$ cat config.mk
export PLATFORM = ihp-sg13g2
export DESIGN_NAME = sisc_ctrl_mc
export DESIGN_NICKNAME = d
export VERILOG_FILES = /design/src/rtl/sisc_ctrl_mc.sv
export SDC_FILE = /design/constraint.sdc
export NUM_CORES = 1
export LEC_CHECK = 0
export BUFFER_PORTS_ARGS = -buffer_cell sg13g2_buf_1
export CAP_MARGIN = 5
export CORE_AREA = 20 20 83 86
export CTS_BUF_LIST = sg13g2_buf_4 sg13g2_buf_8 sg13g2_buf_16
export CTS_CLUSTER_SIZE = 5
export DETAILED_ROUTE_END_ITERATION = 16
export DIE_AREA = 0 0 103 106
export PLACE_DENSITY_LB_ADDON = 0.2
export RECOVER_POWER = 50
export SLEW_MARGIN = 20
export SYNTH_ARGS = -nofsm -noshare
export SYNTH_HDL_FRONTEND = slang
export SYNTH_SLANG_ARGS = --single-unit
$ cat constraint.sdc
create_clock -name clk -period 1.3 [get_ports clk]
set_input_delay 0.39 -clock clk [delete_from_list [all_inputs] [get_ports clk]]
set_output_delay 0.39 -clock clk [all_outputs]
set_load 0.02 [all_outputs]
$ cat src/rtl/sisc_ctrl_mc.sv
// Multicycle control FSM for the SISC datapath.
// It drives the instruction/data memory handshakes, the datapath selects, the
// register-file and data-memory write enables and the PC update. It also has a
// memory-wait timeout that leads to FAULT.
module sisc_ctrl_mc #(
    parameter int unsigned OP_W    = 4,
    parameter int unsigned CC_W    = 4,
    parameter int unsigned IMM_MM  = 8,
    parameter int unsigned TIMEOUT = 15
) (
    input  logic            clk,
    input  logic            rst,
    input  logic            start,
    input  logic [OP_W-1:0] opcode,
    input  logic [CC_W-1:0] mm,
    input  logic [CC_W-1:0] stat,
    input  logic            imem_ack,
    input  logic            dmem_ack,
    output logic            imem_req,
    output logic            dmem_req,
    output logic            ir_load,
    output logic            pc_write,
    output logic            pc_sel,
    output logic            br_sel,
    output logic            rb_sel,
    output logic [1:0]      alu_op,
    output logic [1:0]      wb_sel,
    output logic            rf_we,
    output logic            dm_we,
    output logic            mux_16_sel,
    output logic            swap_ctrl,
    output logic            retire,
    output logic            halted,
    output logic            fault,
    output logic [3:0]      state
);

    localparam int unsigned CNT_W = (TIMEOUT < 2) ? 1 : $clog2(TIMEOUT + 1);

    localparam logic [OP_W-1:0] OP_NOOP = OP_W'(0);
    localparam logic [OP_W-1:0] OP_LOD  = OP_W'(1);
    localparam logic [OP_W-1:0] OP_STR  = OP_W'(2);
    localparam logic [OP_W-1:0] OP_SWP  = OP_W'(3);
    localparam logic [OP_W-1:0] OP_BRA  = OP_W'(4);
    localparam logic [OP_W-1:0] OP_BRR  = OP_W'(5);
    localparam logic [OP_W-1:0] OP_BNE  = OP_W'(6);
    localparam logic [OP_W-1:0] OP_BNR  = OP_W'(7);
    localparam logic [OP_W-1:0] OP_ALU  = OP_W'(8);
    localparam logic [OP_W-1:0] OP_HLT  = OP_W'(15);

    typedef enum logic [3:0] {
        S_IDLE   = 4'd0,
        S_FETCH  = 4'd1,
        S_DECODE = 4'd2,
        S_EXEC   = 4'd3,
        S_MEM    = 4'd4,
        S_WB     = 4'd5,
        S_WB2    = 4'd6,
        S_HALT   = 4'd7,
        S_FAULT  = 4'd8
    } state_t;

    state_t           state_q, state_n;
    logic [CNT_W-1:0] wait_cnt;
    logic             imm, cond, timed_out, is_ldst, is_rb;
    logic [1:0]       exec_alu_op;

    assign state     = state_q;
    assign imm       = (mm == CC_W'(IMM_MM));
    assign cond      = |(stat & mm);
    assign timed_out = (TIMEOUT != 0) && (wait_cnt == CNT_W'(TIMEOUT));
    assign is_ldst   = (opcode == OP_LOD) || (opcode == OP_STR);
    assign is_rb     = (opcode == OP_STR) || (opcode == OP_SWP);
    // ALU ops select reg/imm operand; loads/stores select reg/imm address add.
    assign exec_alu_op = (opcode == OP_ALU) ? {1'b0, imm} :
                         is_ldst            ? {1'b1, imm} : 2'b00;

    // State register and wait counter; the counter restarts on every state change.
    always_ff @(posedge clk) begin
        if (rst) begin
            state_q  <= S_IDLE;
            wait_cnt <= '0;
        end else begin
            state_q <= state_n;
            if (state_n != state_q)
                wait_cnt <= '0;
            else if ((imem_req && !imem_ack) || (dmem_req && !dmem_ack))
                wait_cnt <= wait_cnt + CNT_W'(1);
        end
    end

    // Next-state and control outputs decoded from state and IR fields.
    always_comb begin
        state_n    = state_q;
        imem_req   = 1'b0;
        dmem_req   = 1'b0;
        ir_load    = 1'b0;
        pc_write   = 1'b0;
        pc_sel     = 1'b0;
        br_sel     = 1'b0;
        rb_sel     = 1'b0;
        alu_op     = 2'b00;
        wb_sel     = 2'b00;
        rf_we      = 1'b0;
        dm_we      = 1'b0;
        mux_16_sel = 1'b0;
        swap_ctrl  = 1'b0;
        retire     = 1'b0;
        halted     = 1'b0;
        fault      = 1'b0;
        case (state_q)
            S_IDLE: begin
                if (start) state_n = S_FETCH;
            end
            S_FETCH: begin
                imem_req = 1'b1;
                if (imem_ack) begin
                    ir_load  = 1'b1;
                    pc_write = 1'b1;
                    state_n  = S_DECODE;
                end else if (timed_out) begin
                    state_n = S_FAULT;
                end
            end
            S_DECODE: begin
                rb_sel = is_rb;
                case (opcode)
                    OP_NOOP: begin
                        retire  = 1'b1;
                        state_n = S_FETCH;
                    end
                    OP_BRA, OP_BRR, OP_BNE, OP_BNR: begin
                        if (((opcode == OP_BRA) || (opcode == OP_BRR)) ? cond : !cond) begin
                            pc_write = 1'b1;
                            pc_sel   = 1'b1;
                            br_sel   = (opcode == OP_BRA) || (opcode == OP_BNE);
                        end
                        retire  = 1'b1;
                        state_n = S_FETCH;
                    end
                    OP_LOD, OP_STR, OP_SWP, OP_ALU: state_n = S_EXEC;
                    OP_HLT:  state_n = S_HALT;
                    default: state_n = S_FAULT;
                endcase
            end
            S_EXEC: begin
                alu_op = exec_alu_op;
                rb_sel = is_rb;
                if (opcode == OP_SWP) begin
                    swap_ctrl = 1'b1;
                    wb_sel    = 2'd2;
                end
                state_n = (opcode == OP_ALU) ? S_WB : S_MEM;
            end
            S_MEM: begin
                dmem_req   = 1'b1;
                mux_16_sel = imm;
                alu_op     = exec_alu_op;
                rb_sel     = is_rb;
                if (dmem_ack) begin
                    if (opcode == OP_STR) begin
                        dm_we   = 1'b1;
                        retire  = 1'b1;
                        state_n = S_FETCH;
                    end else if (opcode == OP_SWP) begin
                        rf_we   = 1'b1;
                        wb_sel  = 2'd2;
                        state_n = S_WB;
                    end else begin
                        state_n = S_WB;
                    end
                end else if (timed_out) begin
                    state_n = S_FAULT;
                end
            end
            S_WB: begin
                rf_we = 1'b1;
                if (opcode == OP_SWP) begin
                    wb_sel  = 2'd3;
                    state_n = S_WB2;
                end else begin
                    wb_sel  = (opcode == OP_LOD) ? 2'd1 : 2'd0;
                    retire  = 1'b1;
                    state_n = S_FETCH;
                end
            end
            S_WB2: begin
                rf_we   = 1'b1;
                wb_sel  = 2'd3;
                retire  = 1'b1;
                state_n = S_FETCH;
            end
            S_HALT:  halted = 1'b1;
            S_FAULT: fault  = 1'b1;
            default: state_n = S_IDLE;
        endcase
    end

endmodule

* Yosys cells after proc, flatten, opt, wreduce, memory -nomap -nowiden
Index checks and enable logic that the tools add are counted.
Word-level totals: input port bits 17, flip-flop bits (word level) 8, output and inout port bits 22
Operators by class: multiplexer cells 45, bitwise logic cells 1, reductions and logical operators 21, add/sub/neg operators 1, equal/unequal tests 20
Operator list (count):
- equality test 4 x 3 -> 1 bit, second input constant | 8
- one-hot mux 4 bit (8 select lines) | 1
- two-way mux 1 bit | 26
- equality test 4 bit, second input constant | 5
- equality test 4 x 2 -> 1 bit, second input constant | 4
- two-way mux 4 bit | 4
- two-way mux 2 bit | 7
- one-hot mux 4 bit (3 select lines) | 1
- OR reduction 4 bit | 3
- equality test 4 x 1 -> 1 bit, second input constant | 2
- zero test 4 bit | 2
- one-hot mux 2 bit (4 select lines) | 1
- OR reduction 2 bit | 4
- two-way mux 3 bit | 2
- logical OR 1 bit | 5
- OR reduction 5 bit | 1
- adder 4 x 1 -> 4 bit, second input constant | 1
- bitwise AND 4 bit | 1
- inequality test 4 bit | 1
- one-hot mux 1 bit (2 select lines) | 2
- one-hot mux 1 bit (4 select lines) | 1
- zero test 1 bit | 3
- OR reduction 3 bit | 1
- logical AND 1 bit | 2

* Longest topological paths before layout
depth in word-level cells 7, gate-level depth with buffers 8, mapped depth without buffers 6

* Least setup slack after synthesis
Ideal clock, no wire load.
path kind reg2out, start register state_q[3], in the netlist state[3], end output port retire, arrival time 1.322 ns, setup slack -0.412 ns, cell stages (with the launch flop) 6, data required time 0.910 ns, cell sequence dfrbpq_1 > nand2b_2 > nor3_1 > nand2_1 > nor3_1 > nand2b_1
Between the ends: cells in the longest elaborated chain, start to end 2, elaborated cells on any way between the ends 5, those cells by class eq/ne (4); mux (1)
RTL lines:
- from (decl) | line 63 | state_t state_q, state_n;
- from (signal assigned) | line 84 | state_q <= state_n;
- equality test 4 x 3 -> 1 bit / equality test 4 x 2 -> 1 bit (equally long branches) | line 111 | case (state_q)
- one-hot mux 1 bit (4 select lines) (*) | line 111
- to (decl) | line 32 | output logic retire,
Every way passes the cells marked *; elsewhere a longest branch is shown, timed or not.

* Final worst setup path
start input port mm[2], end output port pc_write
Between the ends: cells in the longest elaborated chain, start to end 7
RTL lines:
- from (decl) | line 15 | input logic [CC_W-1:0] mm,
- bitwise AND 4 bit (*) | line 70 | assign cond = |(stat & mm);
- OR reduction 4 bit (*) | line 70
- zero test 1 bit | line 133 | if (((opcode == OP_BRA) || (opcode == OP_BRR)) ? cond : !cond) begin
- two-way mux 1 bit (*) (2 in series) | line 133
- two-way mux 1 bit (*) | line 127 | case (opcode)
- one-hot mux 1 bit (2 select lines) (*) | line 111
- to (decl) | line 22 | output logic pc_write,
Marked as above.

==> impl_metrics.sql <==
INSERT INTO impl_metrics (metric_group, metric, value, unit) VALUES
('run_status', 'outcome', 'complete, but fails checks', ''),
('run_status', 'violations_in_the_final_reports', 'negative setup slack', ''),
('clocking', 'cts_hold_buffers', '0', ''),
('critical_path', 'crit_path_end_kind', 'output pin', ''),
('clocking', 'insertion_delay', '0.17', 'ns'),
('placement', 'routabilityCongestion', '0.5668', ''),
('critical_path', 'critical_path.top_delay_family', 'simple AND/OR/NAND/NOR gates', ''),
('global_route', 'antenna_found_initial', '0', ''),
('route', 'routedWlPerCell', '30.35', 'µm'),
('cells_and_area', 'final_layout_size_suffix_gt1_frac', '0.3709', ''),
('critical_path', 'max_stage_delay', '0.24', 'ns'),
('power', 'power_per_cell_area', '256.8', 'nW/µm²'),
('timing', 'finalMaxSlewViolations', '0', ''),
('timing', 'hold_violations', '0', ''),
('critical_path', 'type_of_the_setup_path_with_the_least_slack', 'input port to output pin', ''),
('critical_path', 'cp_data_required_time', '0.91', 'ns'),
('global_route', 'grt_start_max_net_pins', '9', ''),
('timing', 'worst_clock_skew', '0.006900', 'ns'),
('clocking', 'cts_tree', 'done', ''),
('placement', 'post-dp-hpwl', '4.320', 'mm'),
('die', 'tap_cells', '0', ''),
('global_route', 'globalRouteOverflowTotal', '0', ''),
('die', 'die_w', '103', 'µm'),
('route', 'drt_iter0_markers', '324', ''),
('die', 'fp-row-count', '16', ''),
('synthesis', 'synth_flop_cell', 'dfrbpq_1', ''),
('cells_and_area', 'nets', '293', ''),
('global_route', 'grt_pass1_wl', '10.59', 'mm'),
('route', 'detail_route.vias_per_cell', '6.542', ''),
('route', 'routed_wl', '8.347', 'mm'),
('route', 'ant_nets', '0', ''),
('synthesis', 'yosys_warns', '1', ''),
('clocking', 'clock_tree.buffer_depth', '2', ''),
('die', 'dieArea', '10920', 'µm²'),
('run', 'drv.max_cap_violation_count', '0', ''),
('cells_and_area', 'synthToLayoutAreaGrowth', '102.3', '%'),
('timing', 'period_needed', '1.589', 'ns'),
('timing', 'fmax', '629.4', 'MHz'),
('die', 'die_y', '106', 'µm'),
('power', 'p_leak', '62.19', 'nW'),
('worst_hold_path', 'hold_path_startpoint', 'wait_cnt[3]', ''),
('synthesis', 'seq_area_frac_synth', '0.2279', ''),
('clocking', 'h-tree-depth', '1', ''),
('worst_hold_path', 'holdCritPathClass', 'flip-flop to flip-flop', ''),
('critical_path', 'critPathArrivalTime', '1.20', 'ns'),
('route', 'first_pass_iters', '4', ''),
('placement', 'placement.io_buffers', '38', ''),
('clocking', 'numCtsBuffers', '3', ''),
('timing', 'rsz0062_at_grt', 'yes', ''),
('critical_path', 'cp.buffers_inverters', '3', ''),
('clocking', 'clk_pin_slew', '0.04', 'ns'),
('synthesis', 'synthesis.instances', '139', ''),
('cells_and_area', 'number_of_antenna_cells_inserted', '0', ''),
('critical_path', 'critical_path.reg2reg.startpoint', 'state[1]', ''),
('power', 'power.ir.vdd_worst', '0.003793', 'V'),
('die', 'initial_core_util', '0.4558', ''),
('critical_path', 'highest_fanout_seen_on_the_critical_path', '2', ''),
('critical_path', 'cells_along_the_critical_path', 'buf_16 -> a22oi_1 -> nand2_1 -> xnor2_1 -> or4_2 -> inv_4 -> or2_1 -> buf_8', ''),
('synthesis', 'synth_cell_type_count', '32', ''),
('timing', 'tns', '-3.707', 'ns'),
('cells_and_area', 'layout.cells.most_common', 'buf_1', ''),
('global_route', 'first_global_vias', '1568', ''),
('timing', 'worst_pin_slew', '0.2116', 'ns'),
('route', 'detailed_route_drc_error_count', '0', ''),
('global_route', 'gr-usage-all-layers', '0.08785', ''),
('synthesis', 'synth.ff_latch_count', '8', ''),
('critical_path', 'start_kind', 'input port', ''),
('route', 'dr_total_vias', '1799', ''),
('clocking', 'total_clock_sinks', '8', ''),
('timing', 'timing.final.setup_violations', '23', ''),
('die', 'ioPinCount', '39', ''),
('clocking', 'cts_root_buffer', 'buf_4', ''),
('power', 'power', '893.5', 'µW'),
('die', 'core_area', '3774', 'µm²'),
('synthesis', 'post_synth_instance_area', '1720', 'µm²'),
('cells_and_area', 'layout.cells.most_common_list', '80 x buf_1, 24 x buf_2, 18 x buf_8, 12 x nor2_1, 11 x nor3_2', ''),
('timing', 'worst_slew_margin_rel', '0.9156', ''),
('timing', 'post-route-period-util', '1.222', ''),
('synthesis', 'syn-mean-instance-area', '12.37', 'µm²'),
('critical_path', 'cp_slowest_cell', 'or4_2', ''),
('timing', 'final_critical_path_setup_slack', '-0.2887', 'ns'),
('timing', 'drv_fanout', '0', ''),
('critical_path', 'setup.worst_path.start', 'mm[2]', '');
-- routing by layer --
layer,global-route usage,wire (µm)
Metal2,0.2455,3857
Metal4,0.02437,1353
Metal5,0,30
Metal3,0.1070,3105
-- path summary, 6_finish.rpt --
kind	end	slack, ns	cells after the start
max reg2reg	wait_cnt[0]	-0.26	10
max	pc_write	-0.29	8
min reg2reg	wait_cnt[3]	0.38	2
min	wait_cnt[3]	0.38	2
-- registers in the layout, indices dropped and copies added (netlist names) --
signal	cells
wait_cnt	4
state	4
-- logic make-up after synthesis --
kind of cell | share of synthesized area
and+or+nand+nor | 0.4420
AOI/OAI and AO/OA | 0.1317
buffers and inverters | 0.1160
xor gates and xnor gates | 0.06752
DFF | 0.2279
muxes | 0.01055
other | 0.004220
-- cell type report --
cell class	instances	area [µm²]
timing repair buffer	133	1598
inverter	9	58.06
tie	8	58.06
clock inverter	1	5.443
multi-input combinational	113	1319
fill	109	293.9
clock buffer	3	43.55
sequential	8	397.4
-- through the flow --
stage	worst slack, ns	area, µm²	hold slack, ns	cells	util
global route	-0.3396	3480	0.4042	275	0.9221
floorplan	-0.1287	1871	0.3081	146	-
global placement	-0.2616	2402	0.3222	233	0.6365
CTS	-0.2410	3170	0.3536	266	0.8399
finish	-0.2887	3480	0.3762	275	0.9221
detailed placement	-0.3182	2402	0.3226	233	0.6365
-- tightest hold or removal path, delay by kind of cell, from the launching register on --
family / cells / cell delay, ns
AND/OR/NAND/NOR: 1 / 0.04
flip-flops: 1 / 0.19
XOR/XNOR: 1 / 0.11
-- cell usage after synthesis (2+ instances only) --
cell	instances	area, µm²
nor4_1	5	54.43
a22oi_1	6	65.09
and2_1	4	36.29
buf_2	2	18.14
xnor2_1	4	58.06
a21oi_1	10	90.72
nand4_1	6	65.32
nor3_1	13	117.9
a221oi_1	3	43.55
nor2b_1	9	81.65
o21ai_1	3	27.22
or2_1	2	18.14
buf_8	5	117.9
and3_1	2	25.40
nand2b_1	5	45.36
nor2_1	16	116.1
nand3_1	3	27.22
inv_1	9	48.99
nand2_1	9	65.32
xor2_1	4	58.06
dfrbpq_1	8	391.9
-- power by group --
part	internal, mW	switching, mW
clock network	0.0872	0.0746
logic	0.202	0.181
registers	0.344	0.00489
total	0.633	0.261
-- what timing repair did --
| action | in CTS | in global routing |
|---|---|---|
| gates cloned | 0 | 0 |
| gates resized for setup | 80 | 36 |
| pin swaps | 29 | 28 |
| setup endpoints to repair | 19 | 23 |
| setup buffers | 30 | 18 |
No activity file was read; power rests on OpenSTA's default activity.
